## src/rtl/seven_segments_reader_if.sv

```systemverilog
// Handshake bundle for seven_segments_reader: segment image in, decoded value out.
// slave  : the reader itself
// master : whoever drives segment images and consumes results
interface seven_segments_reader_if #(
    parameter int unsigned NDIGITS = 3,
    parameter int unsigned VAL_W   = 10
) ();

    logic [7*NDIGITS-1:0] segs;
    logic                 in_valid;
    logic                 in_ready;
    logic [VAL_W-1:0]     value;
    logic                 err;
    logic [NDIGITS-1:0]   err_mask;
    logic                 out_valid;
    logic                 out_ready;

    modport slave (
        input  segs,
        input  in_valid,
        output in_ready,
        output value,
        output err,
        output err_mask,
        output out_valid,
        input  out_ready
    );

    modport master (
        output segs,
        output in_valid,
        input  in_ready,
        input  value,
        input  err,
        input  err_mask,
        input  out_valid,
        output out_ready
    );

endinterface

```

## src/rtl/seven_segments_reader.sv

```systemverilog
// Reads a packed active-low multi-digit 7-segment image and rebuilds its decimal value,
// one digit per cycle, most significant digit first.
// Optional feature: define SEG_READER_BLANK_EN to accept the all-off pattern as a legal
// blank digit (decodes as 0, no error flag).
module seven_segments_reader #(
    parameter int unsigned NDIGITS        = 3,
    parameter int unsigned VAL_W          = 10,
    parameter bit          SEG_ACTIVE_LOW = 1'b1
) (
    input  logic                   clk,
    input  logic                   rst,
    seven_segments_reader_if.slave bus
);

    localparam int unsigned IDX_W = (NDIGITS > 1) ? $clog2(NDIGITS) : 1;

    typedef enum logic [1:0] {StIdle, StDec, StDone} state_e;

    state_e               r_state;
    state_e               w_state_next;

    logic [7*NDIGITS-1:0] r_segs;
    logic [VAL_W-1:0]     r_acc;
    logic [IDX_W-1:0]     r_idx;
    logic [NDIGITS-1:0]   r_mask;
    logic [VAL_W-1:0]     r_value;
    logic                 r_err;
    logic [NDIGITS-1:0]   r_err_mask;
    logic                 r_out_valid;

    logic [7*NDIGITS-1:0] w_segs_cap;
    logic [6:0]           w_digits [NDIGITS];
    logic [6:0]           w_seg_digit;
    logic [3:0]           w_digit;
    logic                 w_illegal;
    logic [VAL_W-1:0]     w_acc_next;
    logic [NDIGITS-1:0]   w_mask_next;

    // Normalise capture to active-low so the decode table is polarity independent
    assign w_segs_cap = SEG_ACTIVE_LOW ? bus.segs : ~bus.segs;

    // Split the captured image into per-digit fields and pick the one being decoded
    always_comb begin
        for (int k = 0; k < int'(NDIGITS); k++) begin
            w_digits[k] = r_segs[7*k +: 7];
        end
        w_seg_digit = w_digits[r_idx];
    end

    // Active-low {g,f,e,d,c,b,a} pattern to digit; illegal patterns decode as 0
    always_comb begin
        w_digit   = 4'd0;
        w_illegal = 1'b0;
        case (w_seg_digit)
            7'b1000000: w_digit = 4'd0;
            7'b1111001: w_digit = 4'd1;
            7'b0100100: w_digit = 4'd2;
            7'b0110000: w_digit = 4'd3;
            7'b0011001: w_digit = 4'd4;
            7'b0010010: w_digit = 4'd5;
            7'b0000010: w_digit = 4'd6;
            7'b1111000: w_digit = 4'd7;
            7'b0000000: w_digit = 4'd8;
            7'b0011000: w_digit = 4'd9;
`ifdef SEG_READER_BLANK_EN
            7'b1111111: w_digit = 4'd0;
`endif
            default:    w_illegal = 1'b1;
        endcase
    end

    // Horner step: result never exceeds 10**NDIGITS-1, so VAL_W bits cannot overflow
    always_comb begin
        w_acc_next  = VAL_W'(r_acc * VAL_W'(10)) + VAL_W'(w_digit);
        w_mask_next = r_mask;
        if (w_illegal) begin
            w_mask_next = r_mask | (NDIGITS'(1) << r_idx);
        end
    end

    // FSM state register
    always_ff @(posedge clk or posedge rst) begin
        if (rst) begin
            r_state <= StIdle;
        end else begin
            r_state <= w_state_next;
        end
    end

    // FSM next-state logic
    always_comb begin
        w_state_next = r_state;
        case (r_state)
            StIdle:  if (bus.in_valid)   w_state_next = StDec;
            StDec:   if (r_idx == '0)    w_state_next = StDone;
            StDone:  if (bus.out_ready)  w_state_next = StIdle;
            default:                     w_state_next = StIdle;
        endcase
    end

    // FSM outputs; result fields come straight from their holding registers
    always_comb begin
        bus.in_ready  = (r_state == StIdle);
        bus.out_valid = r_out_valid;
        bus.value     = r_value;
        bus.err       = r_err;
        bus.err_mask  = r_err_mask;
    end

    // Datapath: capture, per-digit accumulate, result load and release
    always_ff @(posedge clk or posedge rst) begin
        if (rst) begin
            r_segs      <= '0;
            r_acc       <= '0;
            r_idx       <= '0;
            r_mask      <= '0;
            r_value     <= '0;
            r_err       <= 1'b0;
            r_err_mask  <= '0;
            r_out_valid <= 1'b0;
        end else begin
            case (r_state)
                StIdle: begin
                    if (bus.in_valid) begin
                        r_segs <= w_segs_cap;
                        r_acc  <= '0;
                        r_idx  <= IDX_W'(NDIGITS - 1);
                        r_mask <= '0;
                    end
                end
                StDec: begin
                    r_acc  <= w_acc_next;
                    r_mask <= w_mask_next;
                    r_idx  <= r_idx - 1'b1;
                    if (r_idx == '0) begin
                        r_value     <= w_acc_next;
                        r_err_mask  <= w_mask_next;
                        r_err       <= |w_mask_next;
                        r_out_valid <= 1'b1;
                    end
                end
                StDone: begin
                    // value/err/err_mask intentionally keep their last result
                    if (bus.out_ready) begin
                        r_out_valid <= 1'b0;
                    end
                end
                default: r_out_valid <= 1'b0;
            endcase
        end
    end

endmodule
```

## src/flat_wrapper.sv

```systemverilog
// flat-port wrapper written by rule: the top's interface ports become plain ports
module seven_segments_reader_flat 
#(
    parameter int unsigned NDIGITS        = 3,
    parameter int unsigned VAL_W          = 10,
    parameter bit          SEG_ACTIVE_LOW = 1'b1
)
  (clk, rst, bus_segs, bus_in_valid, bus_in_ready, bus_value, bus_err, bus_err_mask, bus_out_valid, bus_out_ready);
  seven_segments_reader_if #(.NDIGITS(NDIGITS), .VAL_W(VAL_W)) bus_i ();
  input  logic clk;
  input  logic rst;
  input wire logic [$bits(bus_i.segs)-1:0] bus_segs;
  input wire logic [$bits(bus_i.in_valid)-1:0] bus_in_valid;
  output wire logic [$bits(bus_i.in_ready)-1:0] bus_in_ready;
  output wire logic [$bits(bus_i.value)-1:0] bus_value;
  output wire logic [$bits(bus_i.err)-1:0] bus_err;
  output wire logic [$bits(bus_i.err_mask)-1:0] bus_err_mask;
  output wire logic [$bits(bus_i.out_valid)-1:0] bus_out_valid;
  input wire logic [$bits(bus_i.out_ready)-1:0] bus_out_ready;
  assign bus_i.segs = bus_segs;
  assign bus_i.in_valid = bus_in_valid;
  assign bus_in_ready = bus_i.in_ready;
  assign bus_value = bus_i.value;
  assign bus_err = bus_i.err;
  assign bus_err_mask = bus_i.err_mask;
  assign bus_out_valid = bus_i.out_valid;
  assign bus_i.out_ready = bus_out_ready;
  seven_segments_reader #(.NDIGITS(NDIGITS), .VAL_W(VAL_W), .SEG_ACTIVE_LOW(SEG_ACTIVE_LOW)) u_core (.clk(clk), .rst(rst), .bus(bus_i));
endmodule
```

## config.mk

```make
export PLATFORM = asap7
export DESIGN_NAME = seven_segments_reader_flat
export DESIGN_NICKNAME = d
export VERILOG_FILES = /design/src/rtl/seven_segments_reader_if.sv /design/src/rtl/seven_segments_reader.sv /design/src/flat_wrapper.sv
export SDC_FILE = /design/constraint.sdc
export NUM_CORES = 1
export LEC_CHECK = 0
export BUFFER_PORTS_ARGS = -buffer_cell BUFx2_ASAP7_75t_R
export CAP_MARGIN = 20
export CORE_MARGIN = 1
export CORE_UTILIZATION = 50
export CORNER = BC
export DETAILED_ROUTE_END_ITERATION = 10
export PLACE_DENSITY = 0.71
export RECOVER_POWER = 25
export SLEW_MARGIN = 10
export SYNTH_ARGS = -nofsm -noshare
export SYNTH_HDL_FRONTEND = slang
export SYNTH_SLANG_ARGS = --single-unit
```

## constraint.sdc

```tcl
# times in ps, capacitances in fF
create_clock -name clk -period 430 [get_ports clk]
set_clock_uncertainty 5 [all_clocks]
set_input_delay 64.5 -clock clk [delete_from_list [all_inputs] [get_ports clk]]
set_output_delay 64.5 -clock clk [all_outputs]
set_load 5 [all_outputs]
```

Yosys cells after proc, flatten, opt, wreduce, memory -nomap -nowiden
Cells that the tools add are included.
{"block": "classes", "mul": 1, "magnitude_cmp": 1, "shifts": 1, "mux": 18, "bitwise_logic": 3, "eq_ne": 14, "n_reduce_logical": 11, "n_addsub": 2}
{"operator": "$pmux 4 s9", "count": 1}
{"operator": "$eq 7x5->1 const B", "count": 3}
{"operator": "$eq 7x7->1 const B", "count": 3}
{"operator": "$pmux 10 s2", "count": 1}
{"operator": "$bmux 7 s2", "count": 1}
{"operator": "$eq 7x6->1 const B", "count": 2}
{"operator": "$mux 7", "count": 2}
{"operator": "$add 10x4->10", "count": 1}
{"operator": "$mul 10x3->9 const B", "count": 1}
{"operator": "$mux 10", "count": 1}
{"operator": "$reduce_or 10->1", "count": 1}
{"operator": "$mux 2", "count": 4}
{"operator": "$eq 7x2->1 const B", "count": 1}
{"operator": "$logic_not 7->1", "count": 1}
{"operator": "$mux 3", "count": 2}
{"operator": "$pmux 2 s3", "count": 1}
{"operator": "$pmux 3 s2", "count": 1}
{"operator": "$reduce_and 2->1", "count": 3}
{"operator": "$reduce_and 3->1", "count": 2}
{"operator": "$logic_not 2->1", "count": 2}
{"operator": "$ne 2x2->1 const B", "count": 2}
{"operator": "$pmux 2 s2", "count": 1}
{"operator": "$ge 3x3->1 const B", "count": 1}
{"operator": "$not 2->3", "count": 1}
{"operator": "11 further kinds", "count": 12}
{"block": "totals", "reg_bits": 53, "wordCells": 60}

Depth between registers and ports, before layout
Gate-level depths: netlist (run 1).
{"block": "depth", "ltp_word": 8, "ltp_mapped": 17, "mapped_depth_nobuf": 15}

Least setup slack after synthesis (run 1)
OpenSTA, ideal clock, no wires.
{"block": "synth_timing", "path_type": "flip-flop to flip-flop", "start": "register u_core.r_idx[0]", "end": "register u_core.r_value[7] (netlist: u_core.bus.value[7])", "arrival_ps": 377.5, "n_path_buf": 2, "required_ps": 410.2, "setup_time_ps": 14.8, "setup_slack_ps": 32.8, "stages_incl_launch_ff": 16, "cell_sequence": "DFFASRHQNx1 -> BUFx6f -> BUFx6f -> OA211x2 -> OR4x1 -> OR5x1 -> OA211x2 -> INVx1 -> FAx1 -> OA21x2 -> AO21x1 -> OR4x1 -> AO21x1 -> XOR2x2 -> AND4x1 -> AO21x1"}
{"block": "synth_between", "elab_chain_len": 7, "elab_cells_between_ends": 17, "cone_classes": "add/sub: 1; eq/ne: 8; mux: 4; bitwise: 1; reduce/logical: 3"}
{"element": "start, declared", "line_no": "seven_segments_reader.sv:24", "rtl": "logic [IDX_W-1:0] r_idx;"}
{"element": "start signal, assigned", "line_no": "seven_segments_reader.sv:127", "rtl": "r_idx <= IDX_W'(NDIGITS - 1);"}
{"element": "start signal, assigned", "line_no": "seven_segments_reader.sv:134", "rtl": "r_idx <= r_idx - 1'b1;"}
{"element": "$not 2->3 (implied by the code)", "line_no": "seven_segments_reader.sv:47", "rtl": "w_seg_digit = w_digits[r_idx];"}
{"element": "$bmux 7 s2", "line_no": "seven_segments_reader.sv:47"}
{"element": "$mux 7 (implied by the code) (2 in a row)", "line_no": "seven_segments_reader.sv:47"}
{"element": "$eq 7x5->1 (tied with other cells)", "line_no": "seven_segments_reader.sv:54", "rtl": "case (w_seg_digit)"}
{"element": "$pmux 4 s9", "line_no": "seven_segments_reader.sv:54"}
{"element": "$add 10x4->10", "line_no": "seven_segments_reader.sv:74", "rtl": "w_acc_next = VAL_W'(r_acc * VAL_W'(10)) + VAL_W'(w_digit);"}
{"element": "end signal, assigned", "line_no": "seven_segments_reader.sv:136", "rtl": "r_value <= w_acc_next;"}
{"element": "end, declared", "line_no": "seven_segments_reader.sv:26", "rtl": "logic [VAL_W-1:0] r_value;"}
Parallel ways exist; a longest one is shown, timed or not. The select of a mux whose other input is x is not followed.
A chain may end at the register's enable or synchronous reset.

Worst setup path after layout (run 1)
Ends and elaborated chain as after synthesis.

==> metrics.csv, run 1 <==
stage,metric,value,unit
power_and_ir_drop,Pint,707,µW
die,initial cell density of the core,0.510,
power_and_ir_drop,Comb power frac,0.645,
placement,I/O Buffers,40,
die,Ports,41,
clocking,worst skew pair latency,44,ps
layout,fin area,55.8,µm²
setup_path,kind of critical path,flop to flop,
power_and_ir_drop,pwr dens,22600,nW/µm²
clocking,Post-CTS Resized,0,
yosys,main combinational cell family by area after synthesis,compound AO/OA/AOI/OAI gates,
yosys,sequential cell area fraction in the yosys report,0.407,
die,core area,95.0,µm²
route,DRC viols,0,
setup_path,CP max FO,20,
yosys,syn_area_per_cell,0.141,µm²
yosys,yosys warns,1,
route,drt pass-1 iters,4,
clocking,# H-tree levels,2,
power_and_ir_drop,VDD IR-drop max,5.05,mV
sta,endpoints failing setup,0,
clocking,CTS root buf,BUFx2,
placement,dpl hpwl,680,µm
power_and_ir_drop,sequential power share,0.278,
layout,area occupied by multi-input gates,25.3,µm²
sta,Period minus WS final,417,ps
sta,Slew Limit Fails,0,
yosys,post-synth cell types,35,
clocking,TritonCTS Buffers,5,
yosys,post-synthesis xor/xnor area fraction,0.0696,
setup_path,WP data arrival,442,ps
clocking,CTS sink cnt,52,
route,WL/cell,1.72,µm
yosys,Mapped Cells,344,
layout,fin util,0.587,
route,ANT nets after route,0,
power_and_ir_drop,Clk pwr share,0.078,
clocking,CTS tree,done,
die,die height,11.8,µm
worst_hold_path,hold crit path type,input pin to flop,
placement,post-placement cell area,54.8,µm²
placement,gpl congestion,0.626,
flow_run,Max-Cap Viols,0,
sta,measured slew at the worst slew-check pin,194,ps
layout,FF+latch area,19.7,µm²
sta,Peak Freq,2400,MHz
clocking,setup bufs post-CTS,0,
layout,Syn-to-layout area delta,15.2,%
grt,first-pass GRT wire length,1430,µm
die,Rows,36,
route,drt initial violations,94,
yosys,post-synthesis compound-gate area fraction,0.234,
sta,RSZ-0062 raised after global routing,false,
sta,setup_tns,0,ps
layout,share of layout cells above drive strength 1,0.346,
yosys,post-synthesis register bit count,52,
grt,largest net degree at the start of global routing,31,
clocking,hold buffers post-CTS,0,
grt,global-route total usage across every layer,0.0786,
layout,"commonest cells after routing, fill and taps aside","52 x DFFASRHQNx1, 52 x TIEHIx1, 46 x BUFx2",
setup_path,Worst setup EP type,flop,
sta,setup ws final,13.1,ps
outcome,status,"finished, final reports clean",
power_and_ir_drop,Sw Share,0.438,
setup_path,Worst setup SP type,flop,
layout,Fillers,525,
route,routed vias/inst,6.70,
yosys,post-synthesis cell area,48.4,µm²
route,via count,3368,
grt,residual overflow from global routing,0,
layout,n_diodes,0,
die,Die ar.,140,µm²
sta,Fin. Hold Viols,0,
sta,headroom to the max-slew limit,0.394,
layout,fin nets,460,
yosys,Simple-Gate Fraction of Synth Area,0.198,
sta,final period utilization,0.970,
route,Routed WL,867,µm
yosys,area share of fa/ha/maj cells after synthesis,0.0211,
setup_path,WP data required,455,ps
die,Die W,11.8,µm
grt,vias in the first global route,3126,
clocking,Clock Path Buffers,2,
clocking,"Reg clk slew, reported paths",36,ps
power_and_ir_drop,Leakage,0.0279,µW
placement,Place WS,21.0,ps
power_and_ir_drop,Sw Pwr,551,µW
cell families after synthesis:
| family | after synthesis |
|---|---|
| AO/OA/AOI/OAI | 99 |
| other | 1 |
| adder cells (fa/ha/maj) | 5 |
| XOR/XNOR | 21 |
| AND/OR/NAND/NOR | 105 |
| buffers and inverters | 61 |
| flip-flops | 52 |
critical path, cell delays in order, from the launching register on:
cell and delay, ps:
DFFASRHQNx1 50, BUFx6f 21, INVx1 19, OR3x1 30
AO221x1 25, OR5x1 41, OA211x2 33, INVx1 11
FAx1 23, OA21x2 24, AO21x1 16, OR4x1 26
AO21x1 17, XOR2x2 25, AND4x1 22, AO21x1 12
flip-flops by register name, indices dropped and copies added (netlist names):
name and cells:
u_core.r_segs 21, u_core.bus.value 10, u_core.r_acc 9, u_core.bus.err_mask 3, u_core.r_mask 3, u_core.r_idx 2, u_core.r_state 2, u_core.bus.err 1
u_core.bus.out_valid 1
layout make-up:
cell class / count / share of cell area
Clock inverter: 1 / 0.00575
Tap cell: 72 / 0.0376
Multi-Input combinational cell: 230 / 0.454
Inverter: 43 / 0.0337
Timing Repair Buffer: 46 / 0.0627
Tie cell: 52 / 0.0408
Sequential cell: 52 / 0.353
Clock buffer: 7 / 0.0120
final timing paths:
path | depth (start not counted) | end | from | slack (ps)
min | 3 | u_core.r_segs[10] | bus_segs[10] | 25
max in group asynchronous | 3 | u_core.r_segs[16] | rst | 276
max | 15 | u_core.bus.value[7] | u_core.r_idx[0] | 13
max reg2reg | 15 | u_core.bus.value[7] | u_core.r_idx[0] | 13
min in group asynchronous | 2 | u_core.bus.err_mask[0] | rst | 54
min reg2reg | 1 | u_core.bus.err | u_core.bus.err | 33
power groups by stage:
stage | Sequential (µW) | Clock [µW] | Combinational, µW
after floorplan | 343 | 0 | 727
after global placement | 353 | 0 | 803
after detailed placement | 355 | 0 | 808
after CTS | 349 | 99.3 | 811
after global routing | 354 | 103 | 845
final | 349 | 97.6 | 811
metal layers:
layer	GRT usage	wire length (µm)	share of wire
M7	0	0	0
M2	0.182	340	0.39
M6	0	0	0
M4	0.0215	72	0.083
M3	0.158	422	0.49
M5	0.0235	31	0.036
synthesized netlist by cell type:
library cell / count / area, µm²
TIEHIx1: 1 / 0.0437
FAx1: 5 / 1.02
OR2x2: 13 / 1.14
NAND2x1: 25 / 2.19
AO21x1: 27 / 2.36
AO22x1: 2 / 0.262
OR5x1: 4 / 0.467
AND3x1: 9 / 0.787
AO33x2: 1 / 0.146
BUFx2: 16 / 1.17
NAND3x1: 1 / 0.160
OA21x2: 30 / 3.06
OA31x2: 2 / 0.437
BUFx6f: 2 / 0.292
AO31x2: 3 / 0.700
AOI22x1: 2 / 0.292
NOR3x1: 1 / 0.160
OAI21x1: 4 / 0.467
INVx1: 43 / 1.88
AO221x1: 2 / 0.292
XOR2x2: 5 / 0.802
OR3x1: 9 / 0.787
AO32x1: 5 / 0.583
OR4x1: 7 / 0.714
AO211x2: 1 / 0.233
AND2x2: 15 / 1.31
OAI22x1: 4 / 0.583
AOI211x1: 1 / 0.175
AOI21x1: 6 / 0.700
AO21x2: 1 / 0.102
AND4x1: 3 / 0.306
XNOR2x2: 16 / 2.57
DFFASRHQNx1: 52 / 19.7
OA211x2: 8 / 0.933
NOR2x1: 18 / 1.57
metrics by stage:
| step | hold WS, ps | total power [µW] | instances |
|---|---|---|---|
| final | 25.5 | 1260 | 503 |
| after global routing | 23.0 | 1300 | 503 |
| after CTS | 25.2 | 1260 | 503 |
| after detailed placement | 34.0 | 1160 | 495 |
| after global placement | 33.3 | 1160 | 495 |
| after floorplan | 32.2 | 1070 | 395 |
(Power assumes the default switching activity.)
==> run 2: changes to the inputs <==
Settings changed: GPL_TIMING_DRIVEN set to 0.
==> run 2 against run 1 <==
  * The flow now finishes with violations (capacitance limit, slew limit)
  * Cell area increased by 2.0%
  * Sequential power decreased by 2%
  * Combinational power increased by 2.7%
  * Sequential cell count unchanged
  * Sequential share of layout area decreased by 0.68 points
  * First-iteration DRC count increased by 12%
  * Register-to-register slack improved by 2 ps
  * Critical path type unchanged
  * Largest cell class unchanged
==> metrics.csv, run 2 (same netlist as run 1, synthesis figures left out) <==
stage,metric,value,unit,change
die,core area,95.0,µm²,unchanged
layout,Fillers,527,,+0.38%
die,Die ar.,140,µm²,unchanged
die,initial cell density of the core,0.510,,unchanged
worst_hold_path,hold crit path type,input pin to flop,,
clocking,CTS root buf,BUFx2,,
sta,Period minus WS final,415,ps,-2.01 ps
power_and_ir_drop,Sw Pwr,554,µW,+0.54%
setup_path,CP max FO,10,,-50%
layout,max reg flops,21,,unchanged
power_and_ir_drop,Clk pwr share,0.078,,about the same
layout,Syn-to-layout area delta,17.5,%,
sta,Peak Freq,2410,MHz,+0.48%
power_and_ir_drop,PnR Total Power,1270,µW,+1.3%
setup_path,WP data arrival,440,ps,-2 ps
grt,residual overflow from global routing,0,,unchanged
clocking,Clock Path Buffers,2,,unchanged
route,via count,3426,,+1.7%
sta,final period utilization,0.965,,-0.00466
setup_path,kind of critical path,flop to flop,,
route,Routed WL,890,µm,+2.7%
layout,fin nets,474,,+3.0%
sta,setup_tns,0,ps,unchanged
layout,n_diodes,0,,unchanged
grt,first-pass GRT wire length,1490,µm,+3.9%
sta,endpoints failing setup,0,,unchanged
sta,headroom to the max-slew limit,-0.00212,,-0.396
sta,measured slew at the worst slew-check pin,321,ps,+127 ps
layout,area occupied by multi-input gates,25.3,µm²,+0.11%
layout,largest register by flop count,u_core.r_segs,,
route,routed vias/inst,6.63,,-1.0%
clocking,# H-tree levels,2,,unchanged
power_and_ir_drop,Comb power frac,0.654,,+0.009
die,Rows,36,,unchanged
clocking,CTS sink cnt,52,,unchanged
power_and_ir_drop,pwr dens,22400,nW/µm²,-0.63%
die,Ports,41,,unchanged
setup_path,Worst setup SP type,flop,,
layout,FF+latch area,19.7,µm²,unchanged
route,DRC viols,0,,unchanged
power_and_ir_drop,Leakage,0.0290,µW,+4.0%
power_and_ir_drop,Pint,721,µW,+1.9%
route,ANT nets after route,0,,unchanged
outcome,violated checks,"capacitance limit, slew limit",,
route,drt initial violations,105,,+12%
route,drt pass-1 iters,3,,-1
power_and_ir_drop,VDD IR-drop max,4.90,mV,-3.1%
route,WL/cell,1.72,µm,-0.13%
power_and_ir_drop,Sw Share,0.434,,-0.00336
grt,global-route total usage across every layer,0.0818,,+0.00319
layout,"commonest non-fill, non-tap cell in the layout",BUFx2,,
die,Die W,11.8,µm,unchanged
clocking,TritonCTS Buffers,5,,unchanged
grt,largest net degree at the start of global routing,53,,+71%
layout,"commonest cells after routing, fill and taps aside","61 x BUFx2, 52 x DFFASRHQNx1, 52 x TIEHIx1",,
clocking,CTS tree,done,,
placement,I/O Buffers,40,,unchanged
die,die height,11.8,µm,unchanged
sta,RSZ-0062 raised after global routing,false,,
sta,Slew Limit Fails,13,,+13
clocking,worst skew pair latency,46,ps,+2 ps
power_and_ir_drop,sequential power share,0.269,,-0.009
placement,dpl hpwl,694,µm,+2.1%
setup_path,WP data required,455,ps,about the same
layout,share of layout cells above drive strength 1,0.371,,+0.0251
flow_run,Max-Cap Viols,1,,+1
grt,vias in the first global route,3310,,+5.9%
placement,gpl congestion,0.607,,-3.0%
setup_path,Worst setup EP type,flop,,
setup_path,r2r setup slk,15,ps,+2 ps
clocking,"Reg clk slew, reported paths",39,ps,+3 ps
sta,Fin. Hold Viols,0,,unchanged
outcome,status,"finished, violations left",,
==> run 2: cell types whose count changed in the layout (fill, tap and decap cells not counted) <==
cell	before	now
OR4x1	7	5
OR4x2	0	2
BUFx3	5	3
BUFx6f	1	2
BUFx2	46	61
==> run 2: cell type report <==
| cell class | count | share of cell area |
|---|---|---|
| Buffer | 18 | 0.0259 |
| Clock buffer | 7 | 0.0118 |
| Clock inverter | 1 | 0.00564 |
| Inverter | 43 | 0.0331 |
| Multi-Input combinational cell | 230 | 0.446 |
| Sequential cell | 52 | 0.347 |
| Tap cell | 72 | 0.0369 |
| Tie cell | 52 | 0.0400 |
| Timing Repair Buffer | 42 | 0.0544 |
==> run 2: final timing paths <==
check / start / cells after the start / to
max: u_core.r_idx[1] / 15 / u_core.bus.value[7]
min: bus_segs[10] / 3 / u_core.r_segs[10]
max reg2reg: u_core.r_idx[1] / 15 / u_core.bus.value[7]
min reg2reg: u_core.bus.err / 1 / u_core.bus.err
max in group asynchronous: rst / 2 / u_core.bus.value[7]
min in group asynchronous: rst / 2 / u_core.r_state[1]
==> run 2: layer usage <==
layer	GRT usage	wire, µm
M5	0.0202	28
M6	0	0
M3	0.174	455
M2	0.181	324
M4	0.0227	82
M7	0	0
==> run 2: metrics by stage <==
stage / worst slack (ps) / area (µm²) / std cells / util / hold WS [ps]
2_1_floorplan: 32.8 / 50.6 / 395 / - / 32.2
5_1_grt: 6.21 / 56.9 / 517 / 0.599 / 23.2
4_1_cts: 1.87 / 56.7 / 515 / 0.596 / 24.6
3_3_place_gp: 11.5 / 55.7 / 507 / 0.586 / 33.3
3_5_place_dp: 10.7 / 55.7 / 507 / 0.586 / 33.8
6_report: 15.1 / 56.9 / 517 / 0.599 / 25.2
==> run 2: power by group through the flow <==
stage / Sequential [µW] / Combinational [µW] / Clock (µW)
floorplan: 343 / 727 / 0
global placement: 348 / 820 / 0
detailed placement: 349 / 826 / 0
CTS: 343 / 828 / 100
global route: 348 / 869 / 105
finish: 343 / 833 / 98.9
==> run 2: critical path, stage by stage, from the launching register on <==
cell,delay (ps)
DFFASRHQNx1,53
INVx1,11
BUFx2,25
AND3x1,20
OR4x2,39
OR5x1,42
OA211x2,34
INVx1,10
FAx1,17
OA21x2,22
AO21x1,16
OR4x1,26
AO21x1,17
XOR2x2,26
AND4x1,23
AO21x1,12
==> run 2: what timing repair did <==
item / CTS / global route
resized for setup: 0 / 3
setup buffers: 0 / 2
endpoints found under the hold margin: 0 / 0
hold buffers: 0 / 0
setup endpoints to repair: 0 / 1
==> run 3: changes to the inputs <==
Settings changed: ABC_CLOCK_PERIOD_IN_PS set to 430, MAX_ROUTING_LAYER set to M5, SLEW_MARGIN 10 to 0.
==> run 3 against run 2 <==
  * The run now ends clean
  * Sequential power about the same
  * Die area did not move
  * Combinational power about the same
  * Setup slack got worse by 3.7 ps
  * Routed wire length is 1.0% lower
  * Power is 0.12% lower
  * Register-to-register slack got worse by 4 ps
  * Sequential share of layout area hardly changed
  * Global-route usage grew 2.4 points
  * Via count fell by 1.5%
  * Critical path type unchanged
==> metrics.csv, run 3 (same netlist as run 1, synthesis figures left out) <==
stage,metric,value,unit,change
outcome,status,"finished, final reports clean",,
setup_path,worst flop-to-flop path startpoint,u_core.r_idx[1],,
placement,post-placement cell area,56.2,µm²,+0.92%
power_and_ir_drop,Leakage,0.0289,µW,-0.36%
placement,I/O Buffers,40,,unchanged
layout,"commonest cells after routing, fill and taps aside","62 x BUFx2, 52 x DFFASRHQNx1, 52 x TIEHIx1",,
placement,Place WS,9.03,ps,-1.68 ps
clocking,"Reg clk slew, reported paths",37,ps,-2 ps
route,WL/cell,1.70,µm,-1.0%
power_and_ir_drop,Pint,719,µW,-0.27%
die,Die ar.,140,µm²,unchanged
setup_path,worst setup path startpoint,u_core.r_idx[1],,
placement,dpl hpwl,708,µm,+2.0%
setup_path,R2R depth,14,,-1
placement,gpl congestion,0.644,,+6.1%
setup_path,r2r setup slk,11,ps,-4 ps
die,initial cell density of the core,0.510,,unchanged
clocking,CTS root buf,BUFx2,,
power_and_ir_drop,Sw Pwr,554,µW,about the same
layout,fin nets,474,,unchanged
grt,GRT M4 Usage,0.0186,,-0.00407
sta,Peak Freq,2390,MHz,-0.89%
die,die height,11.8,µm,unchanged
sta,RSZ-0062 raised after global routing,false,,
clocking,TritonCTS Buffers,5,,unchanged
setup_path,WP data arrival,446,ps,+6 ps
power_and_ir_drop,Clk pwr share,0.078,,about the same
die,Die W,11.8,µm,unchanged
layout,fin area,56.8,µm²,about the same
layout,largest register by flop count,u_core.r_segs,,
sta,setup_tns,0,ps,unchanged
sta,Period minus WS final,419,ps,+3.73 ps
grt,M3 usage,0.167,,-0.00756
die,Rows,36,,unchanged
sta,final period utilization,0.974,,+0.00867
sta,headroom to the max-slew limit,0.640,,+0.642
power_and_ir_drop,Sw Share,0.435,,+0.000851
clocking,worst skew pair latency,44,ps,-2 ps
die,core area,95.0,µm²,unchanged
setup_path,Worst setup EP type,flop,,
worst_hold_path,hold crit path type,input pin to async pin,,
setup_path,WP data required,457,ps,+2 ps
setup_path,CP max FO,10,,unchanged
power_and_ir_drop,Comb power frac,0.653,,about the same
grt,GR peak layer,M2,,
grt,vias in the first global route,3249,,-1.8%
clocking,Clock Path Buffers,2,,unchanged
grt,GR Util M2,0.188,,+0.00667
route,via count,3373,,-1.5%
sta,Slew Limit Fails,0,,-13
clocking,CTS sink cnt,52,,unchanged
power_and_ir_drop,PnR Total Power,1270,µW,-0.12%
die,Ports,41,,unchanged
power_and_ir_drop,VDD IR-drop max,4.83,mV,-1.4%
sta,endpoints failing setup,0,,unchanged
route,DRC viols,0,,unchanged
setup_path,kind of critical path,flop to flop,,
grt,residual overflow from global routing,0,,unchanged
layout,Syn-to-layout area delta,17.4,%,about the same
setup_path,Worst setup SP type,flop,,
grt,largest net degree at the start of global routing,23,,-57%
grt,global-route total usage across every layer,0.106,,+0.0243
setup_path,Setup crit end,u_core.bus.value[7],,
clocking,CTS tree,done,,
route,drt initial violations,66,,-37%
sta,setup ws final,11.4,ps,-3.73 ps
sta,final hold slack,18.4,ps,-6.74 ps
grt,first-pass GRT wire length,1470,µm,-1.1%
layout,max reg flops,21,,unchanged
route,Routed WL,881,µm,-1.0%
clocking,hold buffers post-CTS,0,,unchanged
layout,n_diodes,0,,unchanged
sta,measured slew at the worst slew-check pin,115,ps,-206 ps
layout,share of layout cells above drive strength 1,0.371,,unchanged
layout,"commonest non-fill, non-tap cell in the layout",BUFx2,,
power_and_ir_drop,pwr dens,22400,nW/µm²,about the same
route,drt pass-1 iters,4,,+1
route,ANT nets after route,0,,unchanged
route,routed vias/inst,6.52,,-1.5%
setup_path,Worst R2R End,u_core.bus.value[7],,
power_and_ir_drop,sequential power share,0.269,,about the same
clocking,# H-tree levels,2,,unchanged
flow_run,Max-Cap Viols,0,,-1
sta,Fin. Hold Viols,0,,unchanged
run 3: changes by cell type in the layout (fill, tap and decap cells not counted):
cell,change
BUFx2,+1
BUFx3,-1
run 3: metal layers:
metal | routed length (µm) | part of all wire
M6 | 0 | 0
M2 | 345 | 0.39
M3 | 437 | 0.50
M4 | 64 | 0.073
M5 | 33 | 0.037
M7 | 0 | 0
run 3: final cells by class:
type                            instances  area, µm²
Clock buffer                            7      0.671
Clock inverter                          1      0.321
Sequential cell                        52       19.7
Tap cell                               72       2.10
Fill cell                             545       38.2
Timing Repair Buffer                   42       3.06
Tie cell                               52       2.27
Inverter                               43       1.88
Buffer                                 18       1.49
Multi-Input combinational cell        230       25.3
run 3: power groups by stage:
stage	Combinational (µW)	Sequential, µW	Clock (µW)
floorplan	727	343	0
global placement	820	348	0
detailed placement	828	349	0
CTS	830	343	100
global route	867	347	105
finish	832	342	98.9
run 3: metrics by stage:
stage | cells | util
2_1_floorplan | 395 | -
3_3_place_gp | 507 | 0.586
3_5_place_dp | 509 | 0.591
4_1_cts | 517 | 0.602
5_1_grt | 517 | 0.598
6_report | 517 | 0.598
run 3: worst max-delay path, stage by stage (launching register included):
cell         delay, ps
DFFASRHQNx1         56
BUFx3               26
OA211x2             34
OR4x2               40
OR5x1               40
NAND3x1             17
AND2x2              21
FAx1                22
OA21x2              24
AO21x1              16
OR4x1               26
AO21x1              17
XOR2x2              26
AND4x1              22
AO21x1              12
run 3: worst min path at each step:
stage | startpoint | endpoint | slack (ps)
floorplan | u_core.bus.err | u_core.bus.err | 32
global placement | u_core.bus.err | u_core.bus.err | 33
detailed placement | u_core.bus.err | u_core.bus.err | 34
CTS | bus_segs[10] | u_core.r_segs[10] | 24
global route | rst | u_core.bus.err_mask[0] | 17
finish | rst | u_core.bus.err_mask[0] | 18
run 3: repair_timing:
action | 4_1_cts | 5_1_grt
resized for setup | 0 | 4
endpoints found under the setup margin | 0 | 1
setup buffers | 0 | 0
endpoints found under the hold margin | 0 | 0
